<file path="config.mk">
export PLATFORM = ihp-sg13g2
export DESIGN_NAME = gte_mvmva_seq
export DESIGN_NICKNAME = d
export VERILOG_FILES = /design/src/rtl/gte_pkg.sv /design/src/rtl/gte_mac_lane.sv /design/src/rtl/gte_mvmva_seq.sv
export SDC_FILE = /design/constraint.sdc
export NUM_CORES = 1
export LEC_CHECK = 0
export CORE_MARGIN = 18
export CORE_UTILIZATION = 35
export CTS_CLUSTER_DIAMETER = 30
export CTS_CLUSTER_SIZE = 8
export DETAILED_ROUTE_END_ITERATION = 10
export DONT_BUFFER_PORTS = 1
export PLACE_DENSITY = 0.53
export SYNTH_ARGS = -nofsm -noshare
export SYNTH_HDL_FRONTEND = slang
export SYNTH_SLANG_ARGS = --single-unit
</file>
<file path="constraint.sdc">
create_clock -name clk -period 12.1 [get_ports clk]
set_input_delay 0 -clock clk [delete_from_list [all_inputs] [get_ports clk]]
set_output_delay 0 -clock clk [all_outputs]
set_load 0.05 [all_outputs]
</file>
<file path="src/rtl/gte_pkg.sv">
// Shared widths, flag layout, IR limits and sequencer state for the GTE MVMVA sequencer.
package gte_pkg;

   localparam int ACC_W           = 48;
   localparam int MAC_CHK_W       = 44;
   localparam int IR_W            = 16;

   localparam int MAC_POS_OVF_LSB = 0;
   localparam int MAC_NEG_OVF_LSB = 3;
   localparam int IR_SAT_LSB      = 6;

   localparam logic signed [31:0] IR_MAX = 32'sh0000_7FFF;
   localparam logic signed [31:0] IR_MIN = -32'sh0000_8000;

   typedef enum logic {IDLE, RUN} state_t;

   // TR is a 32-bit value placed at bit 12 of the accumulator, sign-extended to ACC_W.
   function automatic logic [ACC_W-1:0] tr_to_acc(input logic [31:0] tr_val);
      return {{(ACC_W-44){tr_val[31]}}, tr_val, 12'h000};
   endfunction

endpackage

</file>
<file path="src/rtl/gte_mac_lane.sv">
// One row's result stage: optional >>12, truncation to 32-bit MAC, and IR clamp with saturation flag.
module gte_mac_lane
   import gte_pkg::*;
(
   input  logic [MAC_CHK_W-1:0] sum_i,
   input  logic                 sf_i,
   input  logic                 lm_i,
   output logic [31:0]          mac_o,
   output logic [IR_W-1:0]      ir_o,
   output logic                 sat_o
);

   logic signed [31:0] mac_s;
   logic signed [31:0] lo_s;

   always_comb begin
      // Arithmetic >>12 followed by [31:0] is exactly bits [43:12].
      mac_s = sf_i ? sum_i[43:12] : sum_i[31:0];
      lo_s  = lm_i ? 32'sd0 : IR_MIN;
      sat_o = 1'b0;
      ir_o  = mac_s[IR_W-1:0];
      if (mac_s > IR_MAX) begin
         ir_o  = IR_MAX[IR_W-1:0];
         sat_o = 1'b1;
      end else if (mac_s < lo_s) begin
         ir_o  = lo_s[IR_W-1:0];
         sat_o = 1'b1;
      end
   end

   assign mac_o = mac_s;

endmodule

</file>
<file path="src/rtl/gte_mvmva_seq.sv">
// MVMVA sequencer: drives one MULTALU term per step (row r, term t) and collects MAC/IR/flags.
// Optional GTE_MAC_PIPE_EN registers mac_dout internally, making each term an issue+capture pair.
module gte_mvmva_seq
   import gte_pkg::*;
(
   input  logic             clk,
   input  logic             reset,
   input  logic             start,
   input  logic             sf,
   input  logic             lm,
   input  logic [143:0]     mtx,
   input  logic [47:0]      vec,
   input  logic [95:0]      tr,
   output logic [26:0]      mac_a,
   output logic [17:0]      mac_b,
   output logic [ACC_W-1:0] mac_c,
   output logic             mac_addsub1,
   output logic             mac_addsub0,
   input  logic [ACC_W-1:0] mac_dout,
   output logic             busy,
   output logic             done,
   output logic [95:0]      mac_out,
   output logic [47:0]      ir_out,
   output logic [8:0]       flags
);

   state_t           state_q, state_d;
   logic [1:0]       r_q, r_d, t_q, t_d;
   logic             done_q, done_d;
   logic [26:0]      mac_a_q, mac_a_d;
   logic [17:0]      mac_b_q, mac_b_d;
   logic [ACC_W-1:0] mac_c_q, mac_c_d;
   logic [31:0]      mac_q [3];
   logic [31:0]      mac_d [3];
   logic [IR_W-1:0]  ir_q [3];
   logic [IR_W-1:0]  ir_d [3];
   logic [2:0]       pos_q, pos_d, neg_q, neg_d, sat_q, sat_d;

   logic [143:0]     mtx_q;
   logic [47:0]      vec_q;
   logic [95:0]      tr_q;
   logic             sf_q, lm_q;

   logic             ld;
   logic             cap_en;
   logic [ACC_W-1:0] cap_val;
   logic             chk_ovf;
   logic [15:0]      m_el [9];
   logic [15:0]      v_el [3];
   logic [31:0]      tr_el [3];
   logic [3:0]       mi;
   logic [31:0]      lane_mac;
   logic [IR_W-1:0]  lane_ir;
   logic             lane_sat;

`ifdef GTE_MAC_PIPE_EN
   logic             ph_q, ph_d;
   logic [ACC_W-1:0] dout_q;

   assign cap_en  = (state_q == RUN) && ph_q;
   assign cap_val = dout_q;
`else
   assign cap_en  = (state_q == RUN);
   assign cap_val = mac_dout;
`endif

   assign ld      = (state_q == IDLE) && start;
   assign chk_ovf = !((&cap_val[ACC_W-1:MAC_CHK_W-1]) || !(|cap_val[ACC_W-1:MAC_CHK_W-1]));

   // The first term's operands come straight from the inputs, since they are latched on the same edge.
   always_comb begin
      for (int k = 0; k < 9; k++) m_el[k] = ld ? mtx[16*k +: 16] : mtx_q[16*k +: 16];
      for (int k = 0; k < 3; k++) v_el[k] = ld ? vec[16*k +: 16] : vec_q[16*k +: 16];
      for (int k = 0; k < 3; k++) tr_el[k] = ld ? tr[32*k +: 32] : tr_q[32*k +: 32];
   end

   gte_mac_lane u_lane (
      .sum_i (cap_val[MAC_CHK_W-1:0]),
      .sf_i  (sf_q),
      .lm_i  (lm_q),
      .mac_o (lane_mac),
      .ir_o  (lane_ir),
      .sat_o (lane_sat)
   );

   always_comb begin
      state_d = state_q;
      r_d     = r_q;
      t_d     = t_q;
      done_d  = 1'b0;
      mac_a_d = mac_a_q;
      mac_b_d = mac_b_q;
      mac_c_d = mac_c_q;
      mac_d   = mac_q;
      ir_d    = ir_q;
      pos_d   = pos_q;
      neg_d   = neg_q;
      sat_d   = sat_q;
      mi      = 4'd0;
`ifdef GTE_MAC_PIPE_EN
      ph_d    = ph_q;
`endif
      case (state_q)
         IDLE: begin
            if (start) begin
               state_d = RUN;
               r_d     = 2'd0;
               t_d     = 2'd0;
               pos_d   = 3'b000;
               neg_d   = 3'b000;
               sat_d   = 3'b000;
`ifdef GTE_MAC_PIPE_EN
               ph_d    = 1'b0;
`endif
            end
         end
         RUN: begin
`ifdef GTE_MAC_PIPE_EN
            ph_d = ~ph_q;
`endif
            if (cap_en) begin
               if (chk_ovf) begin
                  if (cap_val[ACC_W-1]) neg_d[r_q] = 1'b1;
                  else                  pos_d[r_q] = 1'b1;
               end
               if (t_q == 2'd2) begin
                  mac_d[r_q] = lane_mac;
                  ir_d[r_q]  = lane_ir;
                  if (lane_sat) sat_d[r_q] = 1'b1;
                  t_d = 2'd0;
                  if (r_q == 2'd2) begin
                     state_d = IDLE;
                     done_d  = 1'b1;
                  end else begin
                     r_d = r_q + 2'd1;
                  end
               end else begin
                  t_d = t_q + 2'd1;
               end
            end
         end
         default: state_d = IDLE;
      endcase

      // Operands only move on accept or capture, so they stay stable through a pipelined issue cycle.
      if (ld || cap_en) begin
         if (state_d == RUN) begin
            mi      = ({2'b00, r_d} * 4'd3) + {2'b00, t_d};
            mac_a_d = {{11{m_el[mi][15]}}, m_el[mi]};
            mac_b_d = {{2{v_el[t_d][15]}}, v_el[t_d]};
            mac_c_d = (t_d == 2'd0) ? tr_to_acc(tr_el[r_d]) : cap_val;
         end else begin
            mac_a_d = '0;
            mac_b_d = '0;
            mac_c_d = '0;
         end
      end
   end

   always_ff @(posedge clk or posedge reset) begin
      if (reset) begin
         state_q <= IDLE;
         r_q     <= 2'd0;
         t_q     <= 2'd0;
         done_q  <= 1'b0;
         mac_a_q <= '0;
         mac_b_q <= '0;
         mac_c_q <= '0;
         pos_q   <= 3'b000;
         neg_q   <= 3'b000;
         sat_q   <= 3'b000;
         for (int k = 0; k < 3; k++) begin
            mac_q[k] <= '0;
            ir_q[k]  <= '0;
         end
`ifdef GTE_MAC_PIPE_EN
         ph_q    <= 1'b0;
`endif
      end else begin
         state_q <= state_d;
         r_q     <= r_d;
         t_q     <= t_d;
         done_q  <= done_d;
         mac_a_q <= mac_a_d;
         mac_b_q <= mac_b_d;
         mac_c_q <= mac_c_d;
         pos_q   <= pos_d;
         neg_q   <= neg_d;
         sat_q   <= sat_d;
         mac_q   <= mac_d;
         ir_q    <= ir_d;
`ifdef GTE_MAC_PIPE_EN
         ph_q    <= ph_d;
`endif
      end
   end

   always_ff @(posedge clk) begin
      if (ld) begin
         mtx_q <= mtx;
         vec_q <= vec;
         tr_q  <= tr;
         sf_q  <= sf;
         lm_q  <= lm;
      end
`ifdef GTE_MAC_PIPE_EN
      dout_q <= mac_dout;
`endif
   end

   assign mac_a       = mac_a_q;
   assign mac_b       = mac_b_q;
   assign mac_c       = mac_c_q;
   assign mac_addsub1 = 1'b0;
   assign mac_addsub0 = 1'b0;
   assign busy        = (state_q == RUN);
   assign done        = done_q;
   assign mac_out     = {mac_q[2], mac_q[1], mac_q[0]};
   assign ir_out      = {ir_q[2], ir_q[1], ir_q[0]};
   assign flags[MAC_POS_OVF_LSB +: 3] = pos_q;
   assign flags[MAC_NEG_OVF_LSB +: 3] = neg_q;
   assign flags[IR_SAT_LSB +: 3]      = sat_q;

endmodule

</file>
======== After elaboration in Yosys (flattened, before gate mapping) ========
Cells that the tools add are included.
operators by class
  add/subtract/negate cells ............... 3
  $mul .................................... 1
  $lt $le $gt $ge ......................... 9
  equal/unequal tests ..................... 8
  multiplexer cells ....................... 66
  bitwise operators ....................... 8
  reduce and logical (&&, ||, !) cells .... 13
operators with widths
  operator                                                  count
  two-way mux 16 bit                                        19
  two-way mux 32 bit                                        8
  bitwise mux 96 bit                                        1
  two-way mux 48 bit                                        2
  binary-select mux 16 bit (select 4 bit)                   1
  binary-select mux 32 bit (select 2 bit)                   1
  demux 32 bit (select 2 bit)                               1
  bitwise mux 48 bit                                        1
  binary-select mux 16 bit (select 2 bit)                   1
  demux 16 bit (select 2 bit)                               1
  > comparator 32 x 16 -> 1 bit, second input constant      1
  < comparator 32 bit                                       1
  two-way mux 27 bit                                        1
  two-way mux 3 bit                                         7
  two-way mux 18 bit                                        1
  case mux 3 bit (2 select lines)                           3
  two-way mux 2 bit                                         5
  greater-or-equal comparator 3 bit, second input constant  3
  two-way mux 1 bit                                         9
  NOT 2 -> 3 bit                                            3
  bitwise OR 3 bit                                          3
  AND reduction 3 bit                                       3
  != test 2 bit, second input constant                      4
  case mux 2 bit (2 select lines)                           2
  20 further kinds                                          26
word-level totals
  register bits ........................... 542
  input bits .............................. 341
  output and inout port bits .............. 250
  logic and storage cells ................. 129

======== Logic depth before layout (Yosys ltp) ========
Gate-level depths: netlist of run 1.
  depth in word-level cells ............... 11
  mapped depth ............................ 13
  gate-level depth less buffers ........... 7

======== By module ========
From an unflattened synthesis of run 1, not the netlist that was laid out.
second synthesis, totals
  cells, all modules ...................... 2052
  area, all modules ....................... 45819.3 µm²
by module, submodules not included
  module         times used  cells an instance  area each (µm²)
  gte_mvmva_seq  1           1933               44425.8
  gte_mac_lane   1           119                1393.4

======== Worst setup path after synthesis of run 1 ========
OpenSTA, ideal clock, no wires.
  path type ............................... register -> register
  start ................................... register state_q (netlist: busy)
  end ..................................... register mac_a_q[12] (netlist: mac_a[12])
  data arrival time ....................... 1.531 ns
  data required time ...................... 11.983 ns
  slack ................................... 10.453 ns
  cell stages (with the launch flop) ...... 14
  path buffers ............................ 6
  period minus slack after synthesis ...... 1.647 ns
  cell sequence ........................... dfrbpq_1 -> buf_8 -> and2_1 -> buf_4 -> mux2_1 -> buf_4 -> nand2_1 -> buf_4 -> nand2_1 -> buf_2 -> buf_4 -> mux2_1 -> o21ai_1 -> a21o_1
between the ends
  longest elaborated chain between the ends .. 9
ends and longest elaborated chain
  element                                                 line                  RTL
  start: declaration                                      gte_mvmva_seq.sv:27   state_t state_q, state_d;
  start signal: assignment                                gte_mvmva_seq.sv:180  state_q <= state_d;
  NOT 1 bit                                               n/a
  case mux 2 bit (2 select lines)                         gte_mvmva_seq.sv:103  case (state_q)
  multiplier 2 x 2 -> 4 bit                               gte_mvmva_seq.sv:148  mi = ({2'b00, r_d} * 4'd3) + {2'b00, t_d};
  adder 4 x 2 -> 4 bit                                    gte_mvmva_seq.sv:148
  NOT 4 -> 5 bit (not written as such)                    gte_mvmva_seq.sv:149  mac_a_d = {{11{m_el[mi][15]}}, m_el[mi]};
  binary-select mux 16 bit (select 4 bit)                 gte_mvmva_seq.sv:149
  two-way mux 16 bit (not written as such) (2 in series)  gte_mvmva_seq.sv:149
  two-way mux 27 bit                                      gte_mvmva_seq.sv:147  if (state_d == RUN) begin
  end signal: assignment                                  gte_mvmva_seq.sv:184  mac_a_q <= mac_a_d;
  end: declaration                                        gte_mvmva_seq.sv:30   logic [26:0] mac_a_q, mac_a_d;
Parallel ways exist; a longest one is shown, timed or not. The select of a mux whose other input is x is not followed.
A chain may end at the register's enable or synchronous reset.

======== Final worst setup path of run 1 ========
  start ................................... register state_q (netlist: busy)
  end ..................................... register mac_a_q[0] (netlist: mac_a[0])
The elaborated chain is that of the path after synthesis.

==> results of run 1 <==
## tightest hold or removal path: cells and delay by family
family | cells | cell delay, ns
AOI/OAI and AO/OA | 1 | 0.11
and+or+nand+nor | 3 | 0.27
## cells in the final DEF, fill, tap and decap left out, types with 21 or more instances in the layout
cell type and n:
a21o_1 21, a21oi_1 182, a221oi_1 22, a22oi_1 79, and2_1 99, buf_1 276, buf_16 219, buf_8 34
dfrbpq_1 529, dlygate4sd3_1 450, inv_1 144, inv_2 44, mux2_1 301, nand2_1 261, nand2b_1 25, nand3_1 36
nand4_1 23, nor2_1 51, o21ai_1 321, or2_1 34, tiehi 290
## registers in the layout (all words and copies together) (netlist names), 2 cells and up
name,flops
ir_out,48
mac_a,16
mac_b,16
mac_c,48
mac_out,96
mtx_q,144
neg_q,3
pos_q,3
r_q,2
sat_q,3
t_q,2
tr_q,96
vec_q,48
## power by group
group          total [mW]  switching (mW)  internal [mW]
logic                2.37            1.36           1.01
clock network        3.79           0.939           2.85
registers            4.60            1.02           3.58
total                10.8            3.32           7.44
## cells by family after synthesis
family	Yosys count	synth area share (%)
multiplexers	301	12.01
AND/OR/NAND/NOR	589	10.88
other	2	0.03192
AO/OA/AOI/OAI	627	13.27
flip-flops	529	56.99
XOR/XNOR	6	0.1915
buffers and inverters	338	6.616
## metal layers
| layer | routed length, µm | GRT usage, % | vias to the layer above | part of all wire (%) |
|---|---|---|---|---|
| Metal5 | 667 | 0.1521 | - | 0.49 |
| Metal4 | 5005 | 0.3082 | 33 | 3.7 |
| Metal3 | 60940 | 17.30 | 679 | 44 |
| Metal2 | 70390 | 25.47 | 10410 | 51 |
| Metal1 | - | - | 10550 | - |
## area by class of cell
cell class,count,area [µm²]
Clock buffer,252,10710
Tie cell,292,2119
Antenna cell,7,38.10
Inverter,113,622.3
Clock inverter,82,557.0
Timing Repair Buffer,727,9375
Sequential cell,529,25920
Fill cell,6862,63400
Multi-Input combinational cell,1523,16530
## worst paths after layout
kind                              startpoint         to  cells past startpoint
max in group asynchronous              reset  mac_c[25]                      8
worst min register to register     mtx_q[10]  mtx_q[10]                      2
worst min-delay path            mac_dout[44]   pos_q[1]                      4
worst max register to register          busy   mac_a[0]                     13
min in group asynchronous              reset  ir_out[2]                      2
worst max-delay path                    busy   mac_a[0]                     13
## what timing repair did
| item | CTS | global route |
|---|---|---|
| resized for setup | 0 | 0 |
| hold endpoints to repair | 475 | 113 |
| hold buffers | 343 | 107 |
| setup buffers | 0 | 0 |
## metrics by stage
stage	setup slack [ns]	cell area (µm²)	instances	hold WS (ns)	power [mW]
2_1_floorplan	7.851	47580	2682	0.09557	6.139
3_3_place_gp	9.495	47200	2731	0.1030	6.773
3_5_place_dp	9.355	47200	2731	0.1016	6.816
4_1_cts	9.289	64070	3408	0.001940	10.70
5_1_grt	9.028	65870	3525	-0.001216	11.17
6_report	9.300	65870	3525	0.06947	10.76
==> metrics, run 1 <==
upper clock frequency limit 357.2 MHz; largest net degree at the start of global routing 18; Post-synth top flop dfrbpq_1; crit end category flop; Worst Path Required 12.36 ns; Worst Skew 0.05167 ns; PwrDens 163.3 nW/µm²; Final Setup Violations 0; Yosys top cell by area dfrbpq_1; CTS sink count 529; setup TNS 0 ns; VDD IR max 0.002389 V; crit path cell chain buf_1, buf_1, buf_1, buf_1, nor2b_1, a221oi_1, nor3_2, nand2_1, buf_1, buf_1, mux2_1, o21ai_1, a21o_1; final WL 137.0 mm; leak pwr 4639 nW; max-fanout violation count 1; first-pass iteration count of the detailed router 5; number of global-route vias before repair 21520; CTS tree built; Final Cycle Share 23.14%; buffers plus inverters on the worst setup path 6; top area cells in the synthesized netlist dfrbpq_1, mux2_1, o21ai_1; num rows 95; fin nets 3740; syn_area_per_cell 19.01 µm²; Seq cells post-synth 529; first-pass GRT wire length 186.8 mm; vias 21670; DRC Markers 0; worst-margin pin slew 0.8252 ns; Die X 396.4 µm; hpwl dp 102.3 mm; gr usage total 10.61%; CTS clock-pin slew for the worst setup and hold paths 0.02 ns; Syn Std Cell Area 45470 µm²; Final Hold Violating Endpoints 0; maximum clock insertion buffer count 4; Unique masters post-synth 38; die height 396.4 µm; Via density 6.148; crit path max-delay cell type buf_1; total global routing overflow 0; num ports 591; setup repair after global routing missed its margin false; crit path time final 2.800 ns; status finished, violations left; Tightest Hold Check Type in -> reg; max incr delay on CP 0.37 ns; post-route antenna net violation count 0; root cell of the clock tree buf_16; core area 129300 µm²; area grow syn2layout 44.86%; total CTS buffers 213; worst-path fanout max 8; share of cells above drive strength 1 8.783%; Max H-tree Level 5; most used cell, CP buf_1; Skew-Pair Late Insertion Delay 0.43 ns; Worst R2R Setup Slack 9.30 ns; post-layout util 50.96%; sequential share of the synthesized area 56.99%; critical path class reg -> reg; tap cells 0; initial antenna violation count 5; CP delay by family, top buffers and inverters; slew margin rel. 67.09%; post-synthesis cell count 2392; Max Slew Vio Count 0; global placement routability congestion 0.6189; Initial Util 35.17%; routed len/inst 38.86 µm; port bufs 0; synth warn 1; failing checks fanout limit; Worst Path Arrival 3.06 ns; Synth top cells by count dfrbpq_1, o21ai_1, mux2_1; Startpoint Class flop; most frequent cell after synthesis dfrbpq_1; die area 157200 µm²; Synth top area share 56.99%; max_cap viols 0; Iter 0 DRT Violations 1570
Note: power is estimated with default switching activity, not from simulation.
==> inputs of run 2 (changes only) <==
==> constraint.sdc (replaced) <==
create_clock -name clk -period 2.7 [get_ports clk]
set_input_delay 0 -clock clk [delete_from_list [all_inputs] [get_ports clk]]
set_output_delay 0 -clock clk [all_outputs]
set_load 0.05 [all_outputs]
==> run 2 against run 1 <==
  * The run still ends with fanout limit unresolved
  * Register-to-register slack worse by 8.9 ns
  * Largest power group unchanged
  * Combinational power grew to 4.5 times the previous value
  * Die area stayed put
  * Sequential power grew to 4.5 times the previous value
  * Count of clock-buffer cells in the layout is 16 lower
  * Utilization fell by 1.5 points
==> metrics, run 2 (synthesized netlist as in run 1, its figures left out) <==
final WL 133.0 mm (-2.9%); routed len/inst 38.79 µm (-0.19%); Tightest Hold Check Type in -> reg; crit end category flop; commonest non-fill, non-tap cells in the layout dfrbpq_1, dlygate4sd3_1, o21ai_1; largest net degree at the start of global routing 17 (-1); worst hold slack 0.03777 ns (-0.03170 ns); status finished, violations left; post-layout util 49.50% (-1.5 points); global placement routability congestion 0.6138 (-0.82%); worst-margin pin slew 0.7971 ns (-0.02816 ns); slew margin rel. 68.21% (+1.1 points); CTS sink count 529 (unchanged); max_cap viols 0 (unchanged); total global routing overflow 0 (unchanged); setup TNS 0 ns (unchanged); DRC Markers 0 (unchanged); number of global-route vias before repair 21330 (-0.91%); Max Slew Vio Count 0 (unchanged); Final Hold Violating Endpoints 0 (unchanged); die area 157200 µm² (unchanged); fin nets 3656 (-2.2%); critical path class reg -> reg; tap cells 0 (unchanged); PwrDens 742.2 nW/µm² (+350%); port bufs 0 (unchanged); fill count 7057 (+2.8%); Final Cycle Share 84.72% (+62 points); VDD IR max 0.01729 V (+620%); initial antenna violation count 1 (-4); share of cells above drive strength 1 9.393% (+0.61 points); Final Setup Violations 0 (unchanged); post-route antenna net violation count 0 (unchanged); crit path time final 2.288 ns (-0.5122 ns); num rows 95 (unchanged); core area 129300 µm² (unchanged); Initial Util 35.17% (unchanged); diodes inserted 0 (-7); Most flops, register mtx_q; Iter 0 DRT Violations 1637 (+4.3%); area grow syn2layout 40.73%; Cells after DPL 2757 (+0.95%); maximum clock insertion buffer count 4 (unchanged); Via density 6.117 (-0.51%); setup repair after global routing missed its margin false; max reg flops 144 (unchanged); gr usage total 10.67% (+0.064 points); total CTS buffers 212 (-0.47%); first-pass iteration count of the detailed router 5 (unchanged); Worst Skew 0.03069 ns (-0.02098 ns); Worst Path Arrival 2.56 ns (-0.50 ns); failing checks fanout limit; Startpoint Class flop; root cell of the clock tree buf_16; Worst Path Required 2.98 ns (-9.38 ns); max-fanout violation count 1 (unchanged); CTS clock-pin slew for the worst setup and hold paths 0.02 ns (about the same); num ports 591 (unchanged); CTS tree built; fin cells 3428 (-2.8%); Die X 396.4 µm (unchanged); worst-path fanout max 8 (unchanged); Skew-Pair Late Insertion Delay 0.42 ns (about the same); hpwl dp 103.7 mm (+1.4%); most common cell after layout, fill and taps aside dfrbpq_1; die height 396.4 µm (unchanged); upper clock frequency limit 437.1 MHz (+22%); Max H-tree Level 5 (unchanged); vias 20970 (-3.2%); first-pass GRT wire length 186.8 mm (about the same); leak pwr 4694 nW (+1.2%)
-- run 2: path summary, 6_finish.rpt --
kind | startpoint | endpoint | slack [ns] | cells after the start
hold / removal | start | mac_a[9] | 0.04 | 4
setup reg to reg | t_q[1] | mac_a[25] | 0.41 | 12
setup / recovery | t_q[1] | mac_a[25] | 0.41 | 12
min in group asynchronous | reset | mac_out[7] | 0.40 | 3
hold reg to reg | mtx_q[10] | mtx_q[10] | 0.29 | 2
max in group asynchronous | reset | mac_c[28] | 1.60 | 5
-- run 2: per-layer routing --
metal,GRT usage (%),routed length (µm),part of all wire (%),vias up
Metal1,-,-,-,10360
Metal2,26.17,68620,52,9865
Metal4,0.2471,4589,3.5,33
Metal5,0.03213,420,0.32,-
Metal3,17.14,59350,45,707
-- run 2: layout make-up --
| cell class | instances | area [µm²] | share of cell area, % |
|---|---|---|---|
| inverters | 113 | 624.2 | 0.9753 |
| tie cells | 292 | 2119 | 3.312 |
| clock buffers | 236 | 10250 | 16.01 |
| clock inverters | 91 | 606.0 | 0.9470 |
| multi-input cells | 1523 | 16530 | 25.84 |
| flip-flops and latches | 529 | 25920 | 40.50 |
| repair buffers | 644 | 7949 | 12.42 |
-- run 2: what timing repair did --
| item | CTS | global route |
|---|---|---|
| hold buffers | 342 | 0 |
| resized for setup | 0 | 0 |
| setup buffers | 0 | 0 |
| endpoints found under the hold margin | 493 | 0 |
-- run 2: critical path: stages (launching register included) --
cell      delay, ns
dfrbpq_1       0.19
buf_1          0.17
buf_1          0.21
nor2_1         0.09
o21ai_1        0.12
and4_1         0.41
buf_8          0.16
buf_1          0.21
buf_1          0.14
mux2_1         0.16
mux2_1         0.13
o21ai_1        0.09
a21o_1         0.09
-- run 2: through the flow --
| step | power, mW | instance area (µm²) | setup WS [ns] |
|---|---|---|---|
| detailed placement | 30.71 | 47540 | 0.4357 |
| CTS | 47.52 | 63980 | 0.4057 |
| global route | 49.36 | 64000 | 0.2170 |
| finish | 47.50 | 64000 | 0.4124 |
| global placement | 30.52 | 47540 | 0.5995 |
| floorplan | 27.46 | 47580 | 0.4453 |
-- run 2: where the power goes --
part           internal, mW  switching (mW)
clock network          12.2            4.07
registers              16.0            4.55
logic                  4.61            5.99
total                  32.9            14.6
